===== src/rtl/mips_cpu_pkg.sv =====
// Shared types and constants for the MIPS CPU control path.
// The state encodings are also what the sequencer drives on its debug state output.
package mips_cpu_pkg;

  typedef enum logic [2:0] {
    ST_IDLE   = 3'd0,
    ST_FETCH  = 3'd1,
    ST_EXEC   = 3'd2,
    ST_MEM    = 3'd3,
    ST_MDWAIT = 3'd4,
    ST_WB     = 3'd5,
    ST_HALT   = 3'd6
  } seq_state_t;

  // SPECIAL-opcode funct codes that route an instruction to the mult/div unit
  localparam logic [5:0] FUNCT_MULT  = 6'h18;
  localparam logic [5:0] FUNCT_MULTU = 6'h19;
  localparam logic [5:0] FUNCT_DIV   = 6'h1A;
  localparam logic [5:0] FUNCT_DIVU  = 6'h1B;

  localparam logic [31:0] RESET_VECTOR = 32'h0000_0000;

  // Helper for the decoder side: true for MULT/MULTU/DIV/DIVU
  function automatic logic is_muldiv_op(input logic [5:0] opcode, input logic [5:0] funct);
    return (opcode == 6'd0) && (funct >= FUNCT_MULT) && (funct <= FUNCT_DIVU);
  endfunction

endpackage


===== src/rtl/mips_cpu_seq_perf.sv =====
// Performance counters for the sequencer: retired instructions and bus stall cycles.
// Only instantiated when MIPS_SEQ_PERF_EN is defined. Both counters wrap naturally.
module mips_cpu_seq_perf #(
  parameter int unsigned CNT_W = 32
) (
  input  logic             clk,
  input  logic             rst_n,
  input  logic             retire,
  input  logic             stall,
  output logic [CNT_W-1:0] instr_retired,
  output logic [CNT_W-1:0] stall_cycles
);

  // Count one retirement per writeback cycle and one stall per waited bus cycle
  always_ff @(posedge clk or negedge rst_n) begin
    if (!rst_n) begin
      instr_retired <= '0;
      stall_cycles  <= '0;
    end else begin
      if (retire) instr_retired <= instr_retired + CNT_W'(1);
      if (stall)  stall_cycles  <= stall_cycles + CNT_W'(1);
    end
  end

endmodule


===== src/rtl/mips_cpu_sequencer.sv =====
// Multicycle sequencer for the MIPS CPU datapath.
// Steps each instruction through FETCH, EXEC, MEM or MDWAIT, and WB, driving the
// shared memory port and the commit strobes. Strobes are decoded from the current
// state so an asynchronous reset drops any bus request in the same cycle.
// Optional feature: define MIPS_SEQ_PERF_EN to add instr_retired / stall_cycles counters.
module mips_cpu_sequencer
  import mips_cpu_pkg::*;
#(
  parameter int unsigned WAIT_LIMIT = 256
`ifdef MIPS_SEQ_PERF_EN
  ,
  parameter int unsigned CNT_W = 32
`endif
) (
  input  logic       clk,
  input  logic       rst_n,
  input  logic       waitrequest,
  input  logic       ctl_memread,
  input  logic       ctl_memwrite,
  input  logic       ctl_regwrite,
  input  logic       is_muldiv,
  input  logic       md_done,
  input  logic       pc_zero,
  output logic       mem_read,
  output logic       mem_write,
  output logic       addr_sel,
  output logic       ir_write,
  output logic       pc_write,
  output logic       reg_write,
  output logic       md_start,
  output logic       active,
  output logic       bus_err,
  output logic [2:0] state
`ifdef MIPS_SEQ_PERF_EN
  ,
  output logic [CNT_W-1:0] instr_retired,
  output logic [CNT_W-1:0] stall_cycles
`endif
);

  seq_state_t  cur;
  logic [31:0] wait_cnt;
  logic        fetch_halt;
  logic        bus_req;
  logic        stall;
  logic        timeout;

  // The wait counter is zero only on the first cycle of FETCH, which is where a zero PC halts
  assign fetch_halt = (cur == ST_FETCH) && (wait_cnt == 32'd0) && pc_zero;
  assign bus_req    = ((cur == ST_FETCH) && !fetch_halt) || (cur == ST_MEM);
  assign stall      = bus_req && waitrequest;
  // Error once an access has already waited WAIT_LIMIT cycles and is still stalled
  assign timeout    = stall && (WAIT_LIMIT != 32'd0) && (wait_cnt == WAIT_LIMIT);

  // State sequencing, per-access wait counting and the sticky bus error flag
  always_ff @(posedge clk or negedge rst_n) begin
    if (!rst_n) begin
      cur      <= ST_IDLE;
      wait_cnt <= 32'd0;
      bus_err  <= 1'b0;
    end else begin
      case (cur)
        ST_IDLE: begin
          cur      <= ST_FETCH;
          wait_cnt <= 32'd0;
        end
        ST_FETCH: begin
          if (fetch_halt) begin
            cur <= ST_HALT;
          end else if (timeout) begin
            bus_err <= 1'b1;
            cur     <= ST_HALT;
          end else if (waitrequest) begin
            wait_cnt <= wait_cnt + 32'd1;
          end else begin
            cur <= ST_EXEC;
          end
        end
        ST_EXEC: begin
          if (ctl_memread || ctl_memwrite) begin
            cur      <= ST_MEM;
            wait_cnt <= 32'd0;
          end else if (is_muldiv) begin
            cur <= ST_MDWAIT;
          end else begin
            cur <= ST_WB;
          end
        end
        ST_MEM: begin
          if (timeout) begin
            bus_err <= 1'b1;
            cur     <= ST_HALT;
          end else if (waitrequest) begin
            wait_cnt <= wait_cnt + 32'd1;
          end else begin
            cur <= ST_WB;
          end
        end
        ST_MDWAIT: begin
          if (md_done) cur <= ST_WB;
        end
        ST_WB: begin
          cur      <= ST_FETCH;
          wait_cnt <= 32'd0;
        end
        ST_HALT: cur <= ST_HALT;
        default: cur <= ST_HALT;
      endcase
    end
  end

  // Decode the bus request and commit strobes from the current state
  always_comb begin
    mem_read  = 1'b0;
    mem_write = 1'b0;
    addr_sel  = 1'b0;
    ir_write  = 1'b0;
    pc_write  = 1'b0;
    reg_write = 1'b0;
    md_start  = 1'b0;
    active    = 1'b0;
    case (cur)
      ST_FETCH: begin
        active   = 1'b1;
        mem_read = !fetch_halt;
        ir_write = !fetch_halt && !waitrequest;
      end
      ST_EXEC: begin
        active   = 1'b1;
        md_start = !(ctl_memread || ctl_memwrite) && is_muldiv;
      end
      ST_MEM: begin
        active    = 1'b1;
        addr_sel  = 1'b1;
        mem_read  = ctl_memread;
        mem_write = ctl_memwrite && !ctl_memread;
      end
      ST_MDWAIT: begin
        active = 1'b1;
      end
      ST_WB: begin
        active    = 1'b1;
        pc_write  = 1'b1;
        reg_write = ctl_regwrite;
      end
      default: begin
        active = 1'b0;
      end
    endcase
  end

  assign state = cur;

`ifdef MIPS_SEQ_PERF_EN
  mips_cpu_seq_perf #(
    .CNT_W(CNT_W)
  ) u_perf (
    .clk          (clk),
    .rst_n        (rst_n),
    .retire       (cur == ST_WB),
    .stall        (stall),
    .instr_retired(instr_retired),
    .stall_cycles (stall_cycles)
  );
`endif

endmodule


===== config.mk =====
export PLATFORM = asap7
export DESIGN_NAME = mips_cpu_sequencer
export DESIGN_NICKNAME = d
export VERILOG_FILES = /design/src/rtl/mips_cpu_pkg.sv /design/src/rtl/mips_cpu_seq_perf.sv /design/src/rtl/mips_cpu_sequencer.sv
export SDC_FILE = /design/constraint.sdc
export NUM_CORES = 1
export LEC_CHECK = 0
export BUFFER_PORTS_ARGS = -buffer_cell BUFx2_ASAP7_75t_R
export CAP_MARGIN = 20
export CORE_UTILIZATION = 30
export CORNER = TC
export DETAILED_ROUTE_END_ITERATION = 16
export PLACE_DENSITY = 0.45
export SLEW_MARGIN = 20
export SYNTH_ARGS = -nofsm -noshare
export SYNTH_HDL_FRONTEND = slang
export SYNTH_SLANG_ARGS = --single-unit

===== constraint.sdc =====
# times in ps, capacitances in fF
create_clock -name clk -period 390 [get_ports clk]
set_clock_uncertainty 10 [all_clocks]
set_input_delay 58.5 -clock clk [delete_from_list [all_inputs] [get_ports clk]]
set_output_delay 58.5 -clock clk [all_outputs]
set_load 2 [all_outputs]

### Word level (Yosys, flattened, before mapping)

Index checks and enable logic that the tools add are counted.

* $add $sub $neg: 1
* equality and inequality tests: 11
* multiplexer cells: 25
* reduce and logical (&&, ||, !) cells: 23

Operators by type and width (count)
* $mux W32: 4
* $pmux W32 S4: 1
* $add A32 B1 Y32 const B: 1
* $eq A32 B9 Y1 const B: 1
* $logic_not A32 Y1: 1
* $mux W3: 7
* $pmux W3 S5: 1
* $mux W1: 10
* $logic_and A1 B1 Y1: 8
* $eq A3 B2 Y1 const B: 2
* $eq A3 B3 Y1 const B: 2
* $ne A2 B2 Y1 const B: 3
* $reduce_and A3 Y1: 2
* $reduce_or A5 Y1: 1
* $logic_not A1 Y1: 4
* $ne A4 B4 Y1 const B: 1
* $pmux W1 S2: 2
* $reduce_bool A4 Y1: 1
* $eq A3 B1 Y1 const B: 1
* $logic_not A3 Y1: 1
* $ne A3 B3 Y1 const B: 1
* $logic_or A1 B1 Y1: 2
* $reduce_and A2 Y1: 1
* $reduce_bool A2 Y1: 1
* $reduce_or A2 Y1: 1

* register bits after elaboration: 36
* output and inout port bits: 12
* word-level logic and storage cells: 63

### Depth between registers and ports, before layout

Gate-level depths: netlist (run 1).

* depth in word-level cells: 11
* mapped depth: 8

### Worst setup path before layout (run 1)

No wires, ideal clock.

* kind: reg2reg
* start point: reg wait_cnt[1]
* end point: reg wait_cnt[22]
* arrival time: 322.5 ps
* setup slack: 33.4 ps
* stages on the path, launching flop included: 8
* buffers on the path: 1
* clock period less this slack: 356.6 ps
* path through: DFFASRHQNx1 -> OR4x1 -> OR3x2 -> OR2x2 -> BUFx6f -> OR4x1 -> OR4x1 -> AOI21x1

* cells in the longest elaborated chain, start to end: 11

RTL lines
* start: declaration: line mips_cpu_sequencer.sv:42 `logic [31:0] wait_cnt;`
* start signal: assignment: line mips_cpu_sequencer.sv:74 `wait_cnt <= wait_cnt + 32'd1;`
* start signal: assignment: line mips_cpu_sequencer.sv:94 `wait_cnt <= wait_cnt + 32'd1;`
* branches (longest 11 deep; another with $add A32 B1 Y32)

Parallel ways; which one is timed is not known. The select of a mux whose other input is x is not followed.
A chain may end at the register's enable or synchronous reset.

### Final worst setup path (run 1)

* start point: reg wait_cnt[1]
* end point: out mem_read

* cells in the longest elaborated chain, start to end: 5

RTL lines
* $logic_not A32 Y1: line mips_cpu_sequencer.sv:49 `assign fetch_halt = (cur == ST_FETCH) && (wait_cnt == 32'd0) && pc_zero;`
* $logic_and A1 B1 Y1 (2 in a row): line mips_cpu_sequencer.sv:49
* $logic_not A1 Y1: line mips_cpu_sequencer.sv:125 `mem_read = !fetch_halt;`
* $pmux W1 S2: line mips_cpu_sequencer.sv:122 `case (cur)`
* end: declaration: line mips_cpu_sequencer.sv:24 `output logic mem_read,`

No other way between the ends.

==> flow_summary_export.csv, run 1 <==
group,metric,value,unit
grt,globalRoutem2Util,15.3,%
grt,overflow,0,
synthesis,synth_seq_area_share,40.1,%
layout,nNetsFinal,337,
die,die-area,160,um^2
synthesis,synth.distinct_cells,29,
clocking,h-tree-depth,2,
die,core_area,111,um^2
timing,rsz0062_at_grt,"true",
setup_path,crit_buf_inv,1,
setup_path,crit_path_start_kind,"flip-flop",
synthesis,synth_top_area_cell,"DFFASRHQNx1",
routing,wl_m2,347,um
layout,final_cell_count_no_fill,407,
grt,track_usage,6.03,%
setup_path,endpoint,"mem_read",
routing,m3_length,364,um
layout,n_antenna_cell,0,
routing,wl_per_cell,1.88,um
power_and_ir_drop,peakVddDrop,0.00367,V
setup_path,worstSetupEndpointType,"primary output",
routing,vias,2679,
setup_path,critical_path.top_delay_family,"simple AND/OR/NAND/NOR gates",
setup_path,path_class,"flip-flop to primary output",
placement,port_buffers,20,
layout,utilization,37.5,%
grt,grt.busiest_layer,"M2",
grt,groute.layer.m4.usage,1.55,%
die,rows,39,
grt,m3_usage,11.3,%
setup_path,r2r_slack,30,ps
routing,via_per_inst,6.58,
timing,slew_headroom,47.3,%
timing,finalCritPeriodShare,98.6,%
clocking,clk_pin_slew,36,ps
placement,dpl_cell_area,40.4,um^2
layout,finish.instance_area,41.8,um^2
timing,setup_viol,0,
die,ioPinCount,21,
power_and_ir_drop,power_density,11400,nW/um^2
placement,place_congestion,0.552,
die,start_util,30.6,%
clocking,clkLatencyLatePin,54,ps
synthesis,syn_area,34.1,um^2
setup_path,cp.arrival,316,ps
setup_path,cp.required,322,ps
hold_path,hp-class,"primary input to flip-flop",
clocking,clockRootBuffer,"BUFx2",
synthesis,syn_avg_cell_area,0.138,um^2
die,die_h,12.7,um
grt,grt_pass1_wl,1.25,mm
synthesis,synth_seq_cells,36,
timing,tns,0,ps
placement,post-dp-hpwl,543,um
synthesis,syn_inst,247,
layout,areaGrowthSynthToFinish,22.8,%
routing,drt-pass1-iter-count,4,
timing,drv_slew,0,
setup_path,crit_start,"wait_cnt[1]$_DFFE_PN0P_",
synthesis,synthTopCellsByArea,"DFFASRHQNx1 (40%), AOI21x1 (6.2%), OAI21x1 (5.8%), OA21x2 (5.7%), OR4x1 (5.1%)",
power_and_ir_drop,p_leak,0.0320,uW
job,drv_cap,0,
clocking,hold_buffers,0,
placement,dp_cells,392,
setup_path,cp_slowest_cell,"DFFASRHQNx1",
clocking,numCtsBuffers,5,
setup_path,r2r.worst_path.cells,7,
timing,timing.fmax,2600,MHz
timing,hold_violations,0,
clocking,clk_path_buf_depth,2,
timing,tightest_slew,169,ps
status,status,"finished clean",
routing,drtIter0Drc,19,
setup_path,crit_cells,6,
grt,grt_pass1_vias,2477,
setup_path,rr_startpoint,"wait_cnt[0]$_DFFE_PN0P_",
clocking,cts.sinks,36,
routing,antenna_left,0,
setup_path,worstReg2RegEnd,"wait_cnt[18]$_DFFE_PN0P_",
layout,fill_cells,607,
setup_path,critical_path.max_fanout,2,
synthesis,synth_top_area_share,40.1,%
grt,grt_start_max_net_pins,37,
die,die_x,12.7,um
setup_path,critPathMaxStageDelay,73,ps
setup_path,cp_cell_sequence,"AND4x1 -> AND5x1 -> AND4x2 -> NAND2x1 -> OA211x2 -> BUFx3",
routing,dr_wl_m4,41,um
clocking,tritoncts,"built",
routing,wirelength,766,um
synthesis,yosys_warnings,1,
layout,drive_gt1_share,31.6,%
routing,drcViolationCount,0,
timing,period_needed,385,ps
[area by class of cell]
cell class,count,area (um^2),share of cell area (%)
timing repair buffer,53,4.37,10.5
multi-input combinational,175,18.3,43.6
sequential,36,13.6,32.6
clock buffer,7,0.714,1.71
tap,78,2.27,5.44
tie,36,1.57,3.76
inverter,21,0.919,2.20
clock inverter,1,0.0729,0.174
[per-stage QoR]
stage | worst slack (ps) | total power (uW) | hold slack (ps)
global route | -8.67 | 504 | 12.8
detailed placement | 22.0 | 403 | 52.1
floorplan | 33.4 | 347 | 27.3
CTS | -0.00669 | 484 | 13.1
finish | 5.42 | 479 | 16.4
global placement | 25.3 | 404 | 51.4
[worst min-delay path by stage]
stage	end	slack, ps	cells past startpoint	from
floorplan	bus_err$_DFFE_PN0P_	27	0	rst_n
global placement	wait_cnt[28]$_DFFE_PN0P_	51	1	wait_cnt[28]$_DFFE_PN0P_
detailed placement	wait_cnt[28]$_DFFE_PN0P_	52	1	wait_cnt[28]$_DFFE_PN0P_
CTS	state[1]$_DFFE_PN0P_	13	2	waitrequest
global route	state[1]$_DFFE_PN0P_	13	2	waitrequest
finish	state[1]$_DFFE_PN0P_	16	2	waitrequest
[sequential cells by signal, indices dropped and copies added (netlist names)]
register  flops
wait_cnt     32
state         3
bus_err       1
[repair_timing]
action	in CTS	in global routing
endpoints found under the setup margin	2	2
pin swaps	4	4
setup buffers	7	0
gates resized for setup	3	0
[cell usage in the layout, fill, tap and decap left out, drive strengths merged]
cell,instances
OA21,19
OAI22,1
AND5,3
OAI21,17
OR4,17
OR3,16
TIEHI,36
AO221,1
OR2,13
AO211,1
AND3,5
NAND2,7
BUF,60
AOI211,6
NOR2,8
NOR3,1
AO21,17
DFFASRHQN,36
INV,22
AOI21,18
AOI22,1
OR5,2
AND2,6
OA211,2
AO32,3
AND4,11
[cell families (layout without fill, tap and decap cells)]
family	after synthesis	count (layout)	share of synthesized area, %
other	1	36	0.128
buffers and inverters	35	82	6.25
flip-flops	36	36	40.1
AND/OR/NAND/NOR	89	89	24.7
AO/OA/AOI/OAI	86	86	28.8
[synthesized netlist by cell type]
library cell  count
DFFASRHQNx1      36
INVx1            21
OA21x2           19
AOI21x1          18
AO21x1           17
OAI21x1          17
OR4x1            17
OR3x1            15
OR2x2            13
AND4x1           11
BUFx2             9
NOR2x1            8
NAND2x1           7
AND2x2            6
AOI211x1          6
AND3x1            5
AND5x1            3
AO32x1            3
BUFx3             3
BUFx6f            2
OA211x2           2
OR5x1             2
AO211x2           1
AO221x1           1
AOI22x1           1
NOR3x1            1
OAI22x1           1
OR3x2             1
TIEHIx1           1
[worst reg2reg max path, stage delays in order (launching register included)]
cell         delay, ps
DFFASRHQNx1         94
OR4x1               52
OR3x2               41
BUFx3               27
OR4x1               47
OR2x2               30
OR3x1               33
OAI21x1              9
[report_power, final]
part | internal, uW | switching, uW | total (uW)
Combinational | 130 | 182 | 312
Clock | 31.2 | 39.3 | 70.5
Sequential | 83.6 | 12.6 | 96.2
[layer usage]
metal	share of wire, %	up-vias
M1	-	1028
M2	45	1531
M3	48	107
M4	5.4	13
M5	1.7	0
M6	0	0
M7	0	-
Power figures use the tool's default switching activity.
==> run 2: changes to the inputs <==
- CELL_PAD_IN_SITES_DETAIL_PLACEMENT: unset -> 0
- CELL_PAD_IN_SITES_GLOBAL_PLACEMENT: unset -> 2
- PLACE_DENSITY: 0.45 -> 0.61
==> run 2 against run 1 <==
- critical path depth is the same
- design area unchanged
- sequential share of layout area unchanged
- non-clock buffer count rose by 1
- setup slack improved by 1.8 ps
- first-iteration DRC count up 130%
- clock-buffer cell count is the same
- register-to-register slack is essentially flat
- wire length grew 2.3%
- power decreased by 0.31%
- maximum frequency increased by 0.47%
- critical endpoint unchanged
- largest power group unchanged
==> flow_summary_export.csv, run 2 (synthesis results as in run 1) <==
group,metric,value,unit
clocking,clkLatencyLatePin,54,ps
routing,antenna_left,0,
power_and_ir_drop,peakVddDrop,0.00385,V
power_and_ir_drop,switchingPower,234,uW
timing,hold_violations,0,
setup_path,cp.required,322,ps
grt,globalRoutem2Util,15.0,%
timing,timing.fmax,2610,MHz
grt,overflow,0,
routing,dr_wl_m4,35,um
layout,final_cell_count_no_fill,408,
clocking,cts.sinks,36,
clocking,clk_path_buf_depth,2,
clocking,clockRootBuffer,"BUFx2",
power_and_ir_drop,switching_share,48.9,%
layout,drive_gt1_share,31.8,%
setup_path,worstReg2RegEnd,"wait_cnt[22]$_DFFE_PN0P_",
setup_path,critical_path.max_fanout,3,
setup_path,crit_cells,6,
setup_path,critical_path.top_delay_family,"simple AND/OR/NAND/NOR gates",
grt,groute.layer.m4.usage,1.77,%
die,core_area,111,um^2
grt,m3_usage,11.7,%
grt,grt_pass1_vias,2519,
hold_path,min_path_cells,2,
power_and_ir_drop,power_frac_seq,19.0,%
setup_path,crit_path_start_kind,"flip-flop",
routing,drcViolationCount,0,
setup_path,r2r_slack,29,ps
power_and_ir_drop,power_frac_clock,13.8,%
timing,slew_headroom,48.1,%
routing,via_per_inst,6.56,
timing,drv_slew,0,
routing,drt-pass1-iter-count,3,
grt,grt_start_max_net_pins,37,
status,status,"finished clean",
grt,track_usage,6.13,%
placement,dp_cells,387,
setup_path,worstSetupEndpointType,"primary output",
power_and_ir_drop,power_density,11400,nW/um^2
setup_path,critPathMaxStageDelay,73,ps
layout,n_antenna_cell,0,
setup_path,cp_cell_sequence,"AND4x1 -> AND5x1 -> AND4x2 -> NAND2x1 -> OA211x2 -> BUFx3",
die,ioPinCount,21,
die,die_h,12.7,um
grt,grt_pass1_wl,1.27,mm
hold_path,hp-start,"waitrequest",
grt,grt.busiest_layer,"M2",
die,die_x,12.7,um
power_and_ir_drop,p_comb_share,67.2,%
power_and_ir_drop,intPower,244,uW
routing,drtIter0Drc,43,
setup_path,cp.arrival,314,ps
die,die-area,160,um^2
routing,wl_per_cell,1.92,um
clocking,clk_pin_slew,36,ps
timing,period_needed,383,ps
setup_path,rr_startpoint,"wait_cnt[11]$_DFFE_PN0P_",
layout,largest_reg_flops,32,
timing,setup_viol,0,
clocking,hold_buffers,0,
clocking,tritoncts,"built",
layout,areaGrowthSynthToFinish,22.8,%
layout,layout_common_cells,"DFFASRHQNx1 (36), TIEHIx1 (36), BUFx3 (35)",
routing,wl_m2,358,um
setup_path,path_class,"flip-flop to primary output",
timing,rsz0062_at_grt,"true",
setup_path,cp_slowest_cell,"DFFASRHQNx1",
setup_path,r2r.worst_path.cells,7,
routing,vias,2676,
routing,wirelength,784,um
placement,place_congestion,0.545,
placement,port_buffers,20,
timing,tightest_slew,166,ps
timing,finalCritPeriodShare,98.1,%
die,start_util,30.6,%
placement,post-dp-hpwl,548,um
hold_path,hold_path_end,"state[1]$_DFFE_PN0P_",
job,drv_cap,0,
die,rows,39,
clocking,numCtsBuffers,5,
placement,pre_cts_ws,31.6,ps
hold_path,hp-class,"primary input to flip-flop",
timing,setup_ws,7.23,ps
layout,largest_register,"wait_cnt",
power_and_ir_drop,p_leak,0.0319,uW
clocking,h-tree-depth,2,
routing,m3_length,373,um
setup_path,crit_buf_inv,1,
layout,nNetsFinal,338,
## run 2: cell count changes in the layout (fill, tap and decap cells not counted), sizes merged
cell,previous run,this run
BUF,60,61
## run 2: layer usage
layer	share of wire [%]	vias up
M7	0	-
M6	0	0
M5	2.2	0
M4	4.5	16
M3	48	75
M2	46	1555
M1	-	1030
## run 2: worst max path at each step
stage	end	slack, ps	start
floorplan	wait_cnt[22]$_DFFE_PN0P_	33	wait_cnt[1]$_DFFE_PN0P_
global placement	mem_read	29	wait_cnt[26]$_DFFE_PN0P_
detailed placement	mem_read	32	wait_cnt[26]$_DFFE_PN0P_
CTS	mem_read	0.2	wait_cnt[26]$_DFFE_PN0P_
global route	mem_read	-4	wait_cnt[26]$_DFFE_PN0P_
finish	mem_read	7	wait_cnt[26]$_DFFE_PN0P_
## run 2: layout make-up
cell class              count  area [um^2]
fillers                   606         69.6
multi-input cells         175         18.3
flip-flops and latches     36         13.6
repair buffers             54         4.45
well taps                  78         2.27
tie cells                  36         1.57
inverters                  21        0.919
clock buffers               7        0.642
clock inverters             1       0.0729
## run 2: repair_timing
action,4_1_cts,5_1_grt
pin swaps,2,4
gates resized for setup,1,1
setup buffers,13,0
setup endpoints to repair,2,1
## run 2: power groups by stage
stage / clock, uW / sequential (uW) / combinational (uW)
CTS: 68.1 / 91.1 / 323
detailed placement: 0 / 97.1 / 310
finish: 65.7 / 90.8 / 321
global placement: 0 / 97.2 / 312
global route: 71.1 / 91.8 / 340
floorplan: 0 / 96.0 / 252
## run 2: stage by stage
stage	util, %	TNS [ps]	power (uW)	area (um^2)	hold WS [ps]
after floorplan	-	0	347	35.6	27.3
after global placement	35.8	0	410	39.9	51.8
after detailed placement	35.8	0	408	39.9	51.8
after CTS	37.5	0	482	41.8	14.2
after global routing	37.5	-3.62	503	41.8	13.6
final	37.5	0	477	41.8	17.6
==> run 3: changes to the inputs <==
- REMOVE_ABC_BUFFERS: unset -> 1
==> run 3 against run 2 <==
- first-iteration DRC count increased by 30%
- global-route usage fell by 0.38 points
- via count decreased by 2.4%
==> flow_summary_export.csv, run 3 (synthesis results as in run 1) <==
group,metric,value,unit
layout,largest_reg_flops,32,
layout,areaGrowthSynthToFinish,23.8,%
routing,wirelength,733,um
setup_path,critical_path.max_fanout,5,
clocking,tritoncts,"built",
routing,m3_length,363,um
grt,groute.layer.m4.usage,1.30,%
placement,dpl_cell_area,40.3,um^2
routing,wl_m2,324,um
timing,tightest_slew,161,ps
placement,post-dp-hpwl,521,um
grt,track_usage,5.75,%
clocking,clkLatencyLatePin,54,ps
timing,slew_headroom,49.8,%
power_and_ir_drop,intPower,254,uW
routing,via_per_inst,6.39,
layout,layout_common_cells,"DFFASRHQNx1 (36), TIEHIx1 (36), BUFx3 (33)",
die,die_h,12.7,um
setup_path,crit_start,"wait_cnt[5]$_DFFE_PN0P_",
routing,drcViolationCount,0,
layout,n_antenna_cell,0,
routing,drt-pass1-iter-count,3,
clocking,clk_pin_slew,37,ps
timing,finalCritPeriodShare,98.7,%
placement,pre_cts_ws,28.4,ps
hold_path,min_path_cells,2,
placement,port_buffers,20,
power_and_ir_drop,p_leak,0.0325,uW
setup_path,path_class,"flip-flop to primary output",
timing,hold_violations,0,
die,ioPinCount,21,
setup_path,cp.arrival,316,ps
setup_path,r2r.worst_path.cells,7,
setup_path,worstReg2RegEnd,"wait_cnt[22]$_DFFE_PN0P_",
grt,grt_pass1_wl,1.20,mm
routing,wl_per_cell,1.79,um
routing,drtIter0Drc,56,
timing,period_needed,385,ps
power_and_ir_drop,switchingPower,234,uW
setup_path,cp.required,322,ps
clocking,numCtsBuffers,5,
clocking,hold_buffers,0,
layout,largest_register,"wait_cnt",
clocking,cts.sinks,36,
layout,finish.instance_area,42.2,um^2
die,die_x,12.7,um
grt,globalRoutem2Util,13.8,%
timing,setup_ws,5.16,ps
setup_path,r2r_slack,25,ps
job,drv_cap,0,
setup_path,endpoint,"mem_read",
die,core_area,111,um^2
layout,nNetsFinal,339,
die,rows,39,
timing,drv_slew,0,
die,start_util,30.6,%
placement,dp_cells,390,
routing,antenna_left,0,
power_and_ir_drop,power_frac_seq,18.8,%
power_and_ir_drop,power_frac_clock,14.3,%
grt,grt_start_max_net_pins,37,
setup_path,worstSetupEndpointType,"primary output",
grt,grt_pass1_vias,2470,
timing,timing.fmax,2600,MHz
placement,place_congestion,0.510,
clocking,h-tree-depth,2,
clocking,clockRootBuffer,"BUFx2",
setup_path,rr_startpoint,"wait_cnt[11]$_DFFE_PN0P_",
grt,overflow,0,
status,status,"finished clean",
power_and_ir_drop,p_comb_share,66.8,%
routing,dr_wl_m4,29,um
timing,rsz0062_at_grt,"true",
layout,drive_gt1_share,32.3,%
power_and_ir_drop,switching_share,47.9,%
power_and_ir_drop,peakVddDrop,0.00523,V
clocking,clk_path_buf_depth,2,
grt,grt.busiest_layer,"M2",
layout,final_cell_count_no_fill,409,
setup_path,crit_path_start_kind,"flip-flop",
timing,setup_viol,0,
routing,vias,2613,
grt,m3_usage,11.4,%
die,die-area,160,um^2
hold_path,hp-class,"primary input to flip-flop",
power_and_ir_drop,power_density,11600,nW/um^2
[run 3: cell count changes in the layout (fill, tap and decap cells not counted)]
cell,delta
INVx1,-1
BUFx3,-2
BUFx2,-1
BUFx8,+2
BUFx6f,+3
BUFx10,-1
INVx2,+1
[run 3: power by group through the flow]
stage          Clock (uW)  Combinational, uW  Sequential (uW)
2_1_floorplan           0                221              105
3_3_place_gp            0                313             99.2
3_5_place_dp            0                311             99.1
4_1_cts              72.2                324             93.2
5_1_grt              75.1                347             92.9
6_report             70.0                326             92.0
[run 3: worst max-delay path, stage by stage (launching register included)]
cell         delay, ps
DFFASRHQNx1         78
AND4x1              36
AND4x1              33
AND4x2              41
NAND2x1             15
OA211x2             39
BUFx6f              19
[run 3: worst min path at each step]
| stage | start | endpoint |
|---|---|---|
| after global routing | waitrequest | state[1]$_DFFE_PN0P_ |
| after global placement | wait_cnt[22]$_DFFE_PN0P_ | wait_cnt[22]$_DFFE_PN0P_ |
| after CTS | waitrequest | state[1]$_DFFE_PN0P_ |
| after detailed placement | wait_cnt[22]$_DFFE_PN0P_ | wait_cnt[22]$_DFFE_PN0P_ |
| final | waitrequest | state[1]$_DFFE_PN0P_ |
| after floorplan | rst_n | bus_err$_DFFE_PN0P_ |
[run 3: area by class of cell]
cell class / count / area [um^2]
clock buffers: 7 / 0.714
clock inverters: 1 / 0.0729
fillers: 597 / 69.3
inverters: 21 / 0.933
multi-input cells: 175 / 18.3
flip-flops and latches: 36 / 13.6
well taps: 78 / 2.27
tie cells: 36 / 1.57
repair buffers: 55 / 4.71
[run 3: what timing repair did]
| item | in CTS | in global routing |
|---|---|---|
| pin swaps | 4 | 5 |
| endpoints found under the setup margin | 2 | 1 |
| setup buffers | 5 | 6 |
| gates resized for setup | 3 | 1 |
| endpoints found under the hold margin | 0 | 0 |
[run 3: routing by layer]
metal | share of wire, % | vias up
M7 | 0 | -
M2 | 44 | 1496
M4 | 4.0 | 16
M6 | 0 | 0
M1 | - | 1032
M3 | 50 | 69
M5 | 2.2 | 0
[run 3: per-stage QoR]
step                hold WS [ps]  util [%]  power [uW]  setup TNS [ps]
floorplan                   27.3         -         326            -204
global placement            52.0      36.2         412               0
detailed placement          52.0      36.2         410               0
CTS                         14.2      37.3         489               0
global route                13.2      37.8         515           -6.04
finish                      16.5      37.8         488               0
